==> src/rtl/mmio_arbiter_if.sv <==
// Bundle of both requester ports and the shared mmio load/store port.
// Handshake: a master raises req with a stable command and keeps it high until a one-cycle ack;
// rdata is valid while ack is high, and req still high in the cycle after ack is a new transaction.
interface mmio_arbiter_if;
    logic        m0_req;
    logic        m0_load;
    logic        m0_store;
    logic [2:0]  m0_access;
    logic [31:0] m0_addr;
    logic [31:0] m0_wdata;
    logic        m0_ack;
    logic [31:0] m0_rdata;

    logic        m1_req;
    logic        m1_load;
    logic        m1_store;
    logic [2:0]  m1_access;
    logic [31:0] m1_addr;
    logic [31:0] m1_wdata;
    logic        m1_ack;
    logic [31:0] m1_rdata;

    logic        mmio_load;
    logic        mmio_store;
    logic [2:0]  mmio_access;
    logic [31:0] mmio_addr;
    logic [31:0] mmio_wdata;
    logic [31:0] mmio_rdata;

    modport slave (
        input  m0_req, m0_load, m0_store, m0_access, m0_addr, m0_wdata,
        output m0_ack, m0_rdata,
        input  m1_req, m1_load, m1_store, m1_access, m1_addr, m1_wdata,
        output m1_ack, m1_rdata,
        output mmio_load, mmio_store, mmio_access, mmio_addr, mmio_wdata,
        input  mmio_rdata
    );

    modport master (
        output m0_req, m0_load, m0_store, m0_access, m0_addr, m0_wdata,
        input  m0_ack, m0_rdata,
        output m1_req, m1_load, m1_store, m1_access, m1_addr, m1_wdata,
        input  m1_ack, m1_rdata,
        input  mmio_load, mmio_store, mmio_access, mmio_addr, mmio_wdata,
        output mmio_rdata
    );
endinterface

==> src/rtl/mmio_arbiter.sv <==
// Round-robin arbiter sharing one mmio load/store port between two masters.
// Command is latched at grant and held RD_LATENCY+1 cycles; ack and rdata are registered.
module mmio_arbiter #(
    parameter int unsigned RD_LATENCY = 0,
    parameter logic [31:0] KBD_ADDR   = 32'hfbadbeef
) (
    input  logic       clk,
    input  logic       rst,
    mmio_arbiter_if.slave bus,
    output logic [1:0] dbg_state
);
    typedef enum logic [1:0] {
        IDLE = 2'd0,
        BUSY = 2'd1,
        RESP = 2'd2
    } state_t;

    localparam int CW = (RD_LATENCY > 0) ? $clog2(RD_LATENCY + 1) : 1;
    localparam logic [CW-1:0] CNT_INIT = CW'(RD_LATENCY);

    state_t      state_q, state_d;
    logic        last_grant_q, last_grant_d;
    logic        grant_q, grant_d;
    logic        cmd_load_q, cmd_load_d;
    logic        cmd_store_q, cmd_store_d;
    logic [2:0]  cmd_access_q, cmd_access_d;
    logic [31:0] cmd_addr_q, cmd_addr_d;
    logic [31:0] cmd_wdata_q, cmd_wdata_d;
    logic [CW-1:0] cnt_q, cnt_d;
    logic        m0_ack_q, m0_ack_d;
    logic        m1_ack_q, m1_ack_d;
    logic [31:0] m0_rdata_q, m0_rdata_d;
    logic [31:0] m1_rdata_q, m1_rdata_d;

    logic        sel;
    logic        sel_load;
    logic        sel_store;
    logic        mmio_load;
    logic        mmio_store;
    logic [2:0]  mmio_access;
    logic [31:0] mmio_addr;
    logic [31:0] mmio_wdata;

    always_comb begin
        state_d      = state_q;
        last_grant_d = last_grant_q;
        grant_d      = grant_q;
        cmd_load_d   = cmd_load_q;
        cmd_store_d  = cmd_store_q;
        cmd_access_d = cmd_access_q;
        cmd_addr_d   = cmd_addr_q;
        cmd_wdata_d  = cmd_wdata_q;
        cnt_d        = cnt_q;
        m0_ack_d     = 1'b0;
        m1_ack_d     = 1'b0;
        m0_rdata_d   = m0_rdata_q;
        m1_rdata_d   = m1_rdata_q;
        mmio_load    = 1'b0;
        mmio_store   = 1'b0;
        mmio_access  = 3'b000;
        mmio_addr    = 32'h0;
        mmio_wdata   = 32'h0;
        // On a tie, master 1 wins only if master 0 was served last.
        sel          = bus.m1_req & (~bus.m0_req | ~last_grant_q);
        sel_load     = sel ? bus.m1_load  : bus.m0_load;
        sel_store    = sel ? bus.m1_store : bus.m0_store;

        case (state_q)
            IDLE: begin
                if (bus.m0_req || bus.m1_req) begin
                    grant_d      = sel;
                    last_grant_d = sel;
                    cmd_store_d  = sel_store;
                    cmd_load_d   = sel_load & ~sel_store;
                    cmd_access_d = sel ? bus.m1_access : bus.m0_access;
                    cmd_addr_d   = sel ? bus.m1_addr   : bus.m0_addr;
                    cmd_wdata_d  = sel ? bus.m1_wdata  : bus.m0_wdata;
                    cnt_d        = CNT_INIT;
                    state_d      = BUSY;
                end
            end
            BUSY: begin
                mmio_access = cmd_access_q;
                mmio_addr   = cmd_addr_q;
                mmio_wdata  = cmd_wdata_q;
                mmio_store  = cmd_store_q && (cnt_q == CNT_INIT);
                // The keyboard read pops its FIFO, so strobe it only once, in the sampling cycle.
                mmio_load   = cmd_load_q && ((cmd_addr_q != KBD_ADDR) || (cnt_q == '0));
                if (cnt_q == '0) begin
                    state_d = RESP;
                    if (grant_q) begin
                        m1_ack_d   = 1'b1;
                        m1_rdata_d = cmd_load_q ? bus.mmio_rdata : 32'h0;
                    end else begin
                        m0_ack_d   = 1'b1;
                        m0_rdata_d = cmd_load_q ? bus.mmio_rdata : 32'h0;
                    end
                end else begin
                    cnt_d = cnt_q - 1'b1;
                end
            end
            RESP: begin
                state_d = IDLE;
            end
            default: begin
                state_d = IDLE;
            end
        endcase
    end

    always_ff @(posedge clk) begin
        if (rst) begin
            state_q      <= IDLE;
            last_grant_q <= 1'b1;
            grant_q      <= 1'b0;
            cmd_load_q   <= 1'b0;
            cmd_store_q  <= 1'b0;
            cmd_access_q <= 3'b000;
            cmd_addr_q   <= 32'h0;
            cmd_wdata_q  <= 32'h0;
            cnt_q        <= '0;
            m0_ack_q     <= 1'b0;
            m1_ack_q     <= 1'b0;
            m0_rdata_q   <= 32'h0;
            m1_rdata_q   <= 32'h0;
        end else begin
            state_q      <= state_d;
            last_grant_q <= last_grant_d;
            grant_q      <= grant_d;
            cmd_load_q   <= cmd_load_d;
            cmd_store_q  <= cmd_store_d;
            cmd_access_q <= cmd_access_d;
            cmd_addr_q   <= cmd_addr_d;
            cmd_wdata_q  <= cmd_wdata_d;
            cnt_q        <= cnt_d;
            m0_ack_q     <= m0_ack_d;
            m1_ack_q     <= m1_ack_d;
            m0_rdata_q   <= m0_rdata_d;
            m1_rdata_q   <= m1_rdata_d;
        end
    end

    assign bus.m0_ack      = m0_ack_q;
    assign bus.m1_ack      = m1_ack_q;
    assign bus.m0_rdata    = m0_rdata_q;
    assign bus.m1_rdata    = m1_rdata_q;
    assign bus.mmio_load   = mmio_load;
    assign bus.mmio_store  = mmio_store;
    assign bus.mmio_access = mmio_access;
    assign bus.mmio_addr   = mmio_addr;
    assign bus.mmio_wdata  = mmio_wdata;
    assign dbg_state       = state_q;
endmodule

==> src/flat_wrapper.sv <==
// flat-port wrapper written by rule: the top's interface ports become plain ports
module mmio_arbiter_flat 
#(
    parameter int unsigned RD_LATENCY = 0,
    parameter logic [31:0] KBD_ADDR   = 32'hfbadbeef
)
  (clk, rst, dbg_state, bus_m0_req, bus_m0_load, bus_m0_store, bus_m0_access, bus_m0_addr, bus_m0_wdata, bus_m0_ack, bus_m0_rdata, bus_m1_req, bus_m1_load, bus_m1_store, bus_m1_access, bus_m1_addr, bus_m1_wdata, bus_m1_ack, bus_m1_rdata, bus_mmio_load, bus_mmio_store, bus_mmio_access, bus_mmio_addr, bus_mmio_wdata, bus_mmio_rdata);
  mmio_arbiter_if bus_i ();
  input  logic clk;
  input  logic rst;
  output logic [1:0] dbg_state;
  input wire logic [$bits(bus_i.m0_req)-1:0] bus_m0_req;
  input wire logic [$bits(bus_i.m0_load)-1:0] bus_m0_load;
  input wire logic [$bits(bus_i.m0_store)-1:0] bus_m0_store;
  input wire logic [$bits(bus_i.m0_access)-1:0] bus_m0_access;
  input wire logic [$bits(bus_i.m0_addr)-1:0] bus_m0_addr;
  input wire logic [$bits(bus_i.m0_wdata)-1:0] bus_m0_wdata;
  output wire logic [$bits(bus_i.m0_ack)-1:0] bus_m0_ack;
  output wire logic [$bits(bus_i.m0_rdata)-1:0] bus_m0_rdata;
  input wire logic [$bits(bus_i.m1_req)-1:0] bus_m1_req;
  input wire logic [$bits(bus_i.m1_load)-1:0] bus_m1_load;
  input wire logic [$bits(bus_i.m1_store)-1:0] bus_m1_store;
  input wire logic [$bits(bus_i.m1_access)-1:0] bus_m1_access;
  input wire logic [$bits(bus_i.m1_addr)-1:0] bus_m1_addr;
  input wire logic [$bits(bus_i.m1_wdata)-1:0] bus_m1_wdata;
  output wire logic [$bits(bus_i.m1_ack)-1:0] bus_m1_ack;
  output wire logic [$bits(bus_i.m1_rdata)-1:0] bus_m1_rdata;
  output wire logic [$bits(bus_i.mmio_load)-1:0] bus_mmio_load;
  output wire logic [$bits(bus_i.mmio_store)-1:0] bus_mmio_store;
  output wire logic [$bits(bus_i.mmio_access)-1:0] bus_mmio_access;
  output wire logic [$bits(bus_i.mmio_addr)-1:0] bus_mmio_addr;
  output wire logic [$bits(bus_i.mmio_wdata)-1:0] bus_mmio_wdata;
  input wire logic [$bits(bus_i.mmio_rdata)-1:0] bus_mmio_rdata;
  assign bus_i.m0_req = bus_m0_req;
  assign bus_i.m0_load = bus_m0_load;
  assign bus_i.m0_store = bus_m0_store;
  assign bus_i.m0_access = bus_m0_access;
  assign bus_i.m0_addr = bus_m0_addr;
  assign bus_i.m0_wdata = bus_m0_wdata;
  assign bus_m0_ack = bus_i.m0_ack;
  assign bus_m0_rdata = bus_i.m0_rdata;
  assign bus_i.m1_req = bus_m1_req;
  assign bus_i.m1_load = bus_m1_load;
  assign bus_i.m1_store = bus_m1_store;
  assign bus_i.m1_access = bus_m1_access;
  assign bus_i.m1_addr = bus_m1_addr;
  assign bus_i.m1_wdata = bus_m1_wdata;
  assign bus_m1_ack = bus_i.m1_ack;
  assign bus_m1_rdata = bus_i.m1_rdata;
  assign bus_mmio_load = bus_i.mmio_load;
  assign bus_mmio_store = bus_i.mmio_store;
  assign bus_mmio_access = bus_i.mmio_access;
  assign bus_mmio_addr = bus_i.mmio_addr;
  assign bus_mmio_wdata = bus_i.mmio_wdata;
  assign bus_i.mmio_rdata = bus_mmio_rdata;
  mmio_arbiter #(.RD_LATENCY(RD_LATENCY), .KBD_ADDR(KBD_ADDR)) u_core (.clk(clk), .rst(rst), .bus(bus_i), .dbg_state(dbg_state));
endmodule
==> config.mk <==
export PLATFORM = ihp-sg13g2
export DESIGN_NAME = mmio_arbiter_flat
export DESIGN_NICKNAME = d
export VERILOG_FILES = /design/src/rtl/mmio_arbiter_if.sv /design/src/rtl/mmio_arbiter.sv /design/src/flat_wrapper.sv
export SDC_FILE = /design/constraint.sdc
export NUM_CORES = 1
export LEC_CHECK = 0
export BUFFER_PORTS_ARGS = -buffer_cell sg13g2_buf_1
export CAP_MARGIN = 10
export CORE_ASPECT_RATIO = 2
export CORE_MARGIN = 22
export CORE_UTILIZATION = 54
export CTS_CLUSTER_DIAMETER = 100
export CTS_CLUSTER_SIZE = 8
export DETAILED_ROUTE_END_ITERATION = 16
export GPL_ROUTABILITY_DRIVEN = 1
export PLACE_DENSITY = 0.87
export SLEW_MARGIN = 40
export SYNTH_ARGS = -nofsm -noshare
export SYNTH_HDL_FRONTEND = slang
export SYNTH_SLANG_ARGS = --single-unit
export TNS_END_PERCENT = 30
==> constraint.sdc <==
create_clock -name clk -period 1.53 [get_ports clk]
set_input_delay 0 -clock clk [delete_from_list [all_inputs] [get_ports clk]]
set_output_delay 0 -clock clk [all_outputs]
set_load 0.05 [all_outputs]
==> results of run 1 <==
==> registers in the layout, summed over array words and instances, names as in the netlist <==
signal               count
u_core.cmd_access_q      3
u_core.bus.m1_ack        1
u_core.cmd_store_q       1
u_core.bus.m1_rdata     32
u_core.last_grant_q      1
u_core.bus.m0_rdata     32
u_core.cmd_addr_q       32
u_core.cmd_load_q        1
u_core.cmd_wdata_q      32
u_core.bus.m0_ack        1
u_core.dbg_state         2
u_core.grant_q           1
==> cells in the mapped netlist (2+ instances only) <==
| library cell | count | area (um^2) |
|---|---|---|
| dfrbpq_1 | 139 | 6809 |
| buf_4 | 4 | 58.06 |
| nor2_1 | 5 | 36.29 |
| buf_16 | 3 | 136.1 |
| and3_1 | 67 | 851.0 |
| and2_1 | 72 | 653.2 |
| a22oi_1 | 2 | 21.70 |
| a21oi_1 | 203 | 1842 |
| buf_8 | 10 | 235.9 |
| o21ai_1 | 70 | 635.0 |
| buf_1 | 40 | 290.3 |
| nand2b_1 | 4 | 36.29 |
| nand2_1 | 66 | 479.0 |
| nor2b_2 | 2 | 25.40 |
| buf_2 | 27 | 244.9 |
| nand3_1 | 65 | 589.7 |
==> layer usage <==
| metal | track usage [%] | wire length, um | vias up | part of all wire [%] |
|---|---|---|---|---|
| Metal5 | 0 | 165 | - | 0.33 |
| Metal4 | 2.283 | 5188 | 42 | 10 |
| Metal3 | 23.95 | 21170 | 781 | 42 |
| Metal2 | 42.37 | 23460 | 4585 | 47 |
| Metal1 | - | - | 4197 | - |
==> worst paths after layout <==
check	endpoint	slack, ps	depth (start not counted)
worst max-delay path	u_core.cmd_addr_q[15]	30	7
worst max register to register	u_core.cmd_addr_q[15]	30	7
worst min register to register	u_core.bus.m1_rdata[6]	290	2
worst min-delay path	u_core.bus.m1_rdata[6]	210	4
==> area by class of cell <==
type                       count  area [um^2]  area share [%]
clock buffer                  49         1504           7.182
clock inverter                11        59.88          0.2859
inverter                       2        12.70         0.06064
multi-input combinational    561         5231           24.98
sequential                   139         6811           32.52
tie                          139         1009           4.817
timing repair buffer         629         6316           30.16
==> metrics by stage <==
| stage | setup WS (ps) | utilization, % | power (uW) |
|---|---|---|---|
| global placement | 315.5 | 69.55 | 6300 |
| floorplan | 379.1 | - | 5998 |
| finish | 33.05 | 88.82 | 11350 |
| detailed placement | 119.1 | 69.58 | 6335 |
| global route | -6.824 | 88.82 | 11620 |
| CTS | -0.9873 | 88.52 | 11120 |
==> critical path, stage by stage, from the launching register on <==
cell and delay [ps]:
dfrbpq_1 190, nand2_2 70, buf_1 190, buf_2 180
and3_1 150, a21oi_1 40, dlygate4sd3_1 400, a21oi_1 130
==> cells by family after synthesis <==
logic type	count (synthesis)	synth area share (%)
AOI/OAI and AO/OA	275	19.19
buffers and inverters	86	7.512
DFF	139	52.31
other	1	0.05575
and+or+nand+nor	286	20.93
==> repair_timing <==
action / CTS / global route
cloned: 0 / 0
setup buffers: 0 / 4
hold buffers: 174 / 0
endpoints found under the hold margin: 135 / 0
setup endpoints to repair: 33 / 77
resized for setup: 33 / 20
==> report_power, final <==
group	switching (uW)	total, uW	internal [uW]
registers	106	5300	5200
logic	860	1520	662
clock network	1400	4520	3120
total	2370	11300	8980
==> results_dict.tcl, run 1 <==
set metrics [dict create \
    hold_class "input port to flip-flop" \
    grt_pass1_vias 9319 \
    grt.total_usage_pct 16.53 \
    gp_congestion 0.6296 \
    path_class "flip-flop to flip-flop" \
    yosys_warnings 1 \
    netlist_instances 787 \
    cts_tree "built" \
    final_cell_mix "buf_1 (398), a21oi_1 (203), dlygate4sd3_1 (174), tiehi (139), dfrbpq_1 (138)" \
    status "complete, but fails checks" \
    hpwl_um 28750 \
    critPathArrivalTime_ps 1710 \
    firstDrtPassIters 7 \
    wl_per_cell_um 32.67 \
    ir_worst_vdd_v 0.008577 \
    drv_cap 0 \
    vias_per_cell 6.278 \
    grt_start_max_net_pins 17 \
    cts.sinks 139 \
    fin_crit_ps 1497 \
    synth_area_mm2 0.01302 \
    cts_root_buf "buf_8" \
    tightest_slew_ps 279.2 \
    drtIter0Drc 1150 \
    fp.dieH_um 263.6 \
    end_kind "flip-flop" \
    row_count 57 \
    post-route-drc-count 0 \
    cts_buffers 49 \
    final_nets 1695 \
    die_w_um 153.8 \
    final_common_cell "buf_1" \
    drv_slew 0 \
    diodes 0 \
    grt_pass1_wl_um 73640 \
    stdcell_area_mm2 0.02094 \
    p_leak_uw 0.3942 \
    synth.distinct_cells 24 \
    dp.cells 1293 \
    insertion_delay_ps 370 \
    drv_fanout 1 \
    drt-total-wl_um 49980 \
    ys_ff_latch 139 \
    portBuffers 310 \
    holdWs_ps 205.7 \
    regToRegStartpoint "u_core.last_grant_q" \
    synth_area_per_cell_um2 16.54 \
    fin_crit_sh_pct 97.84 \
    num_vias 9605 \
    clkTransAtPathRegs_ps 30 \
    overflow 0 \
    ys_seq_area_share_pct 52.31 \
    violations "fanout limit" \
    power.density_mw_per_mm2 541.8 \
    ant_nets 0 \
    cp-start-kind "flip-flop" \
    core_area_mm2 0.02358 \
    finalSetupTns_ps 0 \
    htreeDepth 5 \
    fillerInstances 611 \
    drive_above_1_share_pct 7.451 \
    place_area_mm2 0.01641 \
    areaGrowthSynthToFinish_pct 60.88 \
    io-pin-count 311 \
    antenna_found_initial 0 \
    crit_start "u_core.last_grant_q" \
    synthFlopType "dfrbpq_1" \
    required_ps 1740 \
    hold_viol_final 0 \
    max-slew-margin-rel_pct 88.86 \
    cts_max_path_buffers 3 \
    die-area_mm2 0.04054 \
    instances_no_fill 1530 \
    tapCellCount 0 \
    worstPathMaxFanout 8 \
    finClkSkew_ps 9.597 \
    min_from "bus_mmio_rdata[6]" \
    initial_utilization_pct 55.21 \
    finalSetupViolations 0 \
    max_freq_mhz 668.0 \
]
Note: power is estimated with default switching activity, not from simulation.
==> inputs of run 2 (changes only) <==
- CORE_UTILIZATION: 54 -> 50
- GPL_ROUTABILITY_DRIVEN: 1 -> default
- PLACE_DENSITY: 0.87 -> 0.82
- TNS_END_PERCENT: 30 -> default
- clock period: 1.53 -> 1.4 ns (I/O delays scaled with it)
==> results_dict.tcl, run 2 (same netlist as run 1, synthesis figures left out) <==
set metrics [dict create \
    max-slew-margin-rel_pct 86.53 \
    p_clk_share_pct 39.7 \
    drt-total-wl_um 55550 \
    die-area_mm2 0.04303 \
    row_count 60 \
    p_int_uw 9844 \
    p_comb_share_pct 14.1 \
    final_cell_mix "buf_1 (369), a21oi_1 (203), dlygate4sd3_1 (173), tiehi (139), dfrbpq_1 (138)" \
    grt_pass1_vias 9290 \
    tapCellCount 0 \
    fin_crit_sh_pct 99.40 \
    fp.dieH_um 272.2 \
    grt_pass1_wl_um 75240 \
    worst-r2r-cell-count 6 \
    clkTransAtPathRegs_ps 30 \
    cp-start-kind "flip-flop" \
    cts_tree "built" \
    post-route-drc-count 0 \
    final_nets 1692 \
    switching_power_uw 2689 \
    wl_per_cell_um 36.38 \
    fillerInstances 766 \
    use_metal4_pct 3.171 \
    hold_viol_final 0 \
    violations "fanout limit" \
    antenna_found_initial 0 \
    core_area_mm2 0.02580 \
    finClkSkew_ps 7.266 \
    max_freq_mhz 718.6 \
    gp_congestion 0.6378 \
    initial_utilization_pct 50.46 \
    insertion_delay_ps 370 \
    instances_no_fill 1527 \
    final_common_cell "buf_1" \
    tightest_slew_ps 337.7 \
    critPathArrivalTime_ps 1620 \
    io-pin-count 311 \
    die_w_um 158.1 \
    hpwl_um 29330 \
    dp.cells 1293 \
    drv_fanout 1 \
    drv_cap 0 \
    firstDrtPassIters 5 \
    place_area_mm2 0.01703 \
    worstPathMaxFanout 8 \
    ff2ff_setup_slack_ps 8 \
    p_sw_share_pct 21.45 \
    cts_max_path_buffers 3 \
    finalSetupViolations 0 \
    stdcell_area_mm2 0.02157 \
    fin_crit_ps 1392 \
    areaGrowthSynthToFinish_pct 65.67 \
    seqPwrFrac_pct 46.3 \
    drv_slew 0 \
    end_kind "flip-flop" \
    drtIter0Drc 1031 \
    power.density_mw_per_mm2 581.1 \
    ir_worst_vdd_v 0.008164 \
    num_vias 9845 \
    holdWs_ps 35.25 \
    hold_class "input port to flip-flop" \
    ant_nets 0 \
    drive_above_1_share_pct 9.234 \
    grt_use_metal2_pct 40.59 \
    path_class "flip-flop to flip-flop" \
    cts.sinks 139 \
    portBuffers 310 \
    hold_depth 4 \
    grt_start_max_net_pins 17 \
    min_from "bus_m1_req" \
    cts_root_buf "buf_8" \
    grt-busiest-layer "Metal2" \
    cts_buffers 49 \
    holdPathEnd "u_core.cmd_wdata_q[8]" \
    status "complete, but fails checks" \
    overflow 0 \
    regToRegStartpoint "u_core.dbg_state[1]" \
    required_ps 1630 \
    metal3_usage_pct 23.28 \
    finalSetupTns_ps 0 \
    p_leak_uw 0.5090 \
    grt.total_usage_pct 16.32 \
    htreeDepth 5 \
    diodes 0 \
    vias_per_cell 6.447 \
    rr_endpoint "u_core.cmd_wdata_q[15]" \
]
[run 2: changes by cell type in the layout (fill, tap and decap cells not counted)]
cell	delta
buf_4	+18
buf_1	-29
buf_2	-26
buf_8	+35
dlygate4sd3_1	-1
[run 2: final cells by class]
class	instances	area (um^2)	area share, %
timing repair buffer	626	6940	32.18
clock inverter	11	59.88	0.2776
sequential	139	6811	31.58
inverter	2	12.70	0.05889
tie	139	1009	4.677
clock buffer	49	1504	6.974
multi-input combinational	561	5231	24.25
[run 2: metal layers]
| metal | vias up | part of all wire (%) | wire length, um |
|---|---|---|---|
| Metal1 | 4195 | - | - |
| Metal2 | 4630 | 44 | 24500 |
| Metal5 | - | 0.50 | 276 |
| Metal4 | 30 | 14 | 7830 |
| Metal3 | 990 | 41 | 22950 |
[run 2: what timing repair did]
item / CTS / global route
setup buffers: 1 / 0
hold buffers: 173 / 0
setup endpoints to repair: 44 / 68
endpoints found under the hold margin: 133 / 0
resized for setup: 26 / 19
pin swaps: 0 / 0
[run 2: stage by stage]
stage | setup WS [ps] | total power, uW | util [%]
after CTS | 2.018 | 12210 | 83.23
after global placement | 119.7 | 7007 | 66.01
after detailed placement | 115.5 | 7033 | 66.01
after floorplan | 249.1 | 6555 | -
after global routing | -36.21 | 12810 | 83.59
final | 8.375 | 12530 | 83.59
[run 2: critical path, cell delays in order, from the launching register on]
cell and delay [ps]:
dfrbpq_1 230, nor2_2 130, nor2b_2 350, buf_4 220
buf_2 130, o21ai_1 90, a21oi_1 110
[run 2: how the worst max path moves through the flow]
stage                                   start                      end  slack, ps  cells after the start
after detailed placement  u_core.last_grant_q   u_core.cmd_wdata_q[18]        120                      6
after global routing      u_core.dbg_state[1]   u_core.cmd_wdata_q[15]        -40                      6
after global placement    u_core.last_grant_q   u_core.cmd_wdata_q[18]        120                      6
after floorplan           u_core.dbg_state[0]  u_core.bus.m1_rdata[10]        250                      7
after CTS                 u_core.dbg_state[0]        bus_mmio_addr[30]          2                      6
final                     u_core.dbg_state[1]   u_core.cmd_wdata_q[15]          8                      6
[run 2: power groups by stage]
stage	Clock (uW)	Sequential (uW)	Combinational [uW]
2_1_floorplan	0	5800	752
3_3_place_gp	0	5810	1200
3_5_place_dp	0	5810	1220
4_1_cts	4900	5770	1540
5_1_grt	5160	5810	1840
6_report	4970	5800	1760
==> inputs of run 3 (changes only) <==
- ABC_AREA: default -> 1
- CORE_UTILIZATION: 50 -> 51
- PLACE_DENSITY: 0.82 -> 0.83
==> results_dict.tcl, run 3 <==
set metrics [dict create \
    overflow 0 \
    critPathArrivalTime_ps 1320 \
    final_common_cell "buf_1" \
    tightest_slew_ps 278.3 \
    max_freq_mhz 759.0 \
    htreeDepth 5 \
    ys_seq_area_share_pct 50.85 \
    grt_start_max_net_pins 17 \
    finClkSkew_ps 10.29 \
    stdcell_area_mm2 0.02104 \
    post-synth-top-area-cell "dfrbpq_1" \
    drt-total-wl_um 51610 \
    synth.area.top_cells "dfrbpq_1 (51%), o21ai_1 (9.0%), a21oi_2 (8.5%), a21oi_1 (8.3%), buf_8 (5.8%)" \
    hold_viol_final 0 \
    cts_root_buf "buf_8" \
    row_count 60 \
    drv_fanout 1 \
    synthFlopType "dfrbpq_1" \
    ir_worst_vdd_v 0.01643 \
    violations "fanout limit" \
    fin_crit_ps 1318 \
    yosysTopAreaCellShare_pct 50.85 \
    vias_per_cell 6.178 \
    place_area_mm2 0.01653 \
    drive_above_1_share_pct 13.34 \
    initial_utilization_pct 51.68 \
    p_leak_uw 0.5350 \
    dp.cells 1278 \
    io-pin-count 311 \
    cts_tree "built" \
    diodes 0 \
    fin_crit_sh_pct 94.11 \
    drv_slew 0 \
    synth_commonest_cells "dfrbpq_1 (139), o21ai_1 (133), a21oi_1 (122)" \
    required_ps 1400 \
    cts_buffers 49 \
    areaGrowthSynthToFinish_pct 57.10 \
    wl_per_cell_um 34.09 \
    finalWorstSetupSlack_ps 82.43 \
    status "complete, but fails checks" \
    gp_congestion 0.6175 \
    fp.dieH_um 273.2 \
    cts.sinks 139 \
    max-slew-margin-rel_pct 88.90 \
    instances_no_fill 1514 \
    ys_ff_latch 139 \
    synth.distinct_cells 22 \
    end_kind "output port" \
    drtIter0Drc 906 \
    grt.total_usage_pct 15.89 \
    drv_cap 0 \
    die-area_mm2 0.04331 \
    final_cell_mix "buf_1 (379), dlygate4sd3_1 (173), dfrbpq_1 (139), tiehi (139), o21ai_1 (133)" \
    portBuffers 310 \
    finalSetupViolations 0 \
    power.density_mw_per_mm2 618.2 \
    grt_pass1_wl_um 74670 \
    insertion_delay_ps 370 \
    die_w_um 158.6 \
    final_nets 1679 \
    cts_max_path_buffers 3 \
    synth_area_mm2 0.01339 \
    hpwl_um 29860 \
    firstDrtPassIters 5 \
    num_vias 9353 \
    post-route-drc-count 0 \
    worstPathMaxFanout 6 \
    grt_pass1_vias 9158 \
    cp-start-kind "flip-flop" \
    pre_cts_ws_ps 178.7 \
    yosys_warnings 1 \
    clkTransAtPathRegs_ps 30 \
    antenna_found_initial 0 \
    path_class "flip-flop to output port" \
    core_area_mm2 0.02591 \
    ant_nets 0 \
    synth_most_common_cell "dfrbpq_1" \
    tapCellCount 0 \
    synth_area_per_cell_um2 17.23 \
    hold_class "input port to flip-flop" \
    netlist_instances 777 \
]
==> run 3: cell count changes after synthesis, sizes merged, moves of 10 or more <==
cell,delta
and2,-72
nor2b,+68
nor2,+64
nand2,+12
o21ai,+63
nand3,-63
buf,-10
and3,-67
==> run 3: power breakdown <==
part / internal (uW) / switching [uW]
clock: 3410 / 1580
combinational: 799 / 1260
sequential: 5810 / 149
==> run 3: critical path, stage by stage (launching register included) <==
cell      delay (ps)
dfrbpq_1         210
inv_4             40
nand2_2           70
buf_1            130
buf_1            170
nor2b_1          100
buf_1            240
==> run 3: worst paths after layout <==
check             cells after the start  slack (ps)               startpoint                      end
hold / removal                        4         190         bus_m0_wdata[27]   u_core.cmd_wdata_q[27]
hold reg to reg                       2         330  u_core.bus.m1_rdata[17]  u_core.bus.m1_rdata[17]
setup reg to reg                      8         100      u_core.dbg_state[1]  u_core.bus.m0_rdata[31]
setup / recovery                      6          80      u_core.dbg_state[1]            bus_mmio_load
==> run 3: logic make-up (layout without fill, tap and decap cells) <==
logic type	count (synthesis)	in the layout	share of synthesized area (%)
flip-flops	139	139	50.85
buffers and inverters	81	680	10.05
AND/OR/NAND/NOR	223	223	13.31
AO/OA/AOI/OAI	333	333	25.73
other	1	139	0.05420
==> run 3: cell type report <==
| type | count | area (um^2) |
|---|---|---|
| timing repair buffer | 613 | 6318 |
| inverter | 7 | 108.9 |
| clock buffer | 49 | 1504 |
| fill | 835 | 4873 |
| tie | 139 | 1009 |
| clock inverter | 11 | 59.88 |
| sequential | 139 | 6809 |
| multi-input combinational | 556 | 5227 |
==> run 3: routing by layer <==
metal / up-vias / routed length [um] / part of all wire (%) / global-route usage (%)
Metal2: 4471 / 24410 / 47 / 41.86
Metal3: 784 / 21110 / 41 / 22.00
Metal4: 10 / 6045 / 12 / 2.771
Metal1: 4088 / - / - / -
Metal5: - / 41 / 0.079 / 0
==> run 3: timing repair <==
item | in CTS | in global routing
endpoints found under the setup margin | 15 | 56
pin swaps | 0 | 1
setup buffers | 0 | 3
resized for setup | 22 | 13
hold buffers | 173 | 0
endpoints found under the hold margin | 138 | 0
==> run 3: per-stage QoR <==
step / setup TNS (ps) / power, uW / hold slack (ps) / utilization [%]
finish: 0 / 13000 / 188.6 / 81.19
CTS: 0 / 12720 / 163.7 / 80.92
global placement: 0 / 7493 / 173.0 / 63.82
detailed placement: 0 / 7534 / 173.3 / 63.82
floorplan: 0 / 7142 / 109.6 / -
global route: -35.88 / 13310 / 174.4 / 81.19
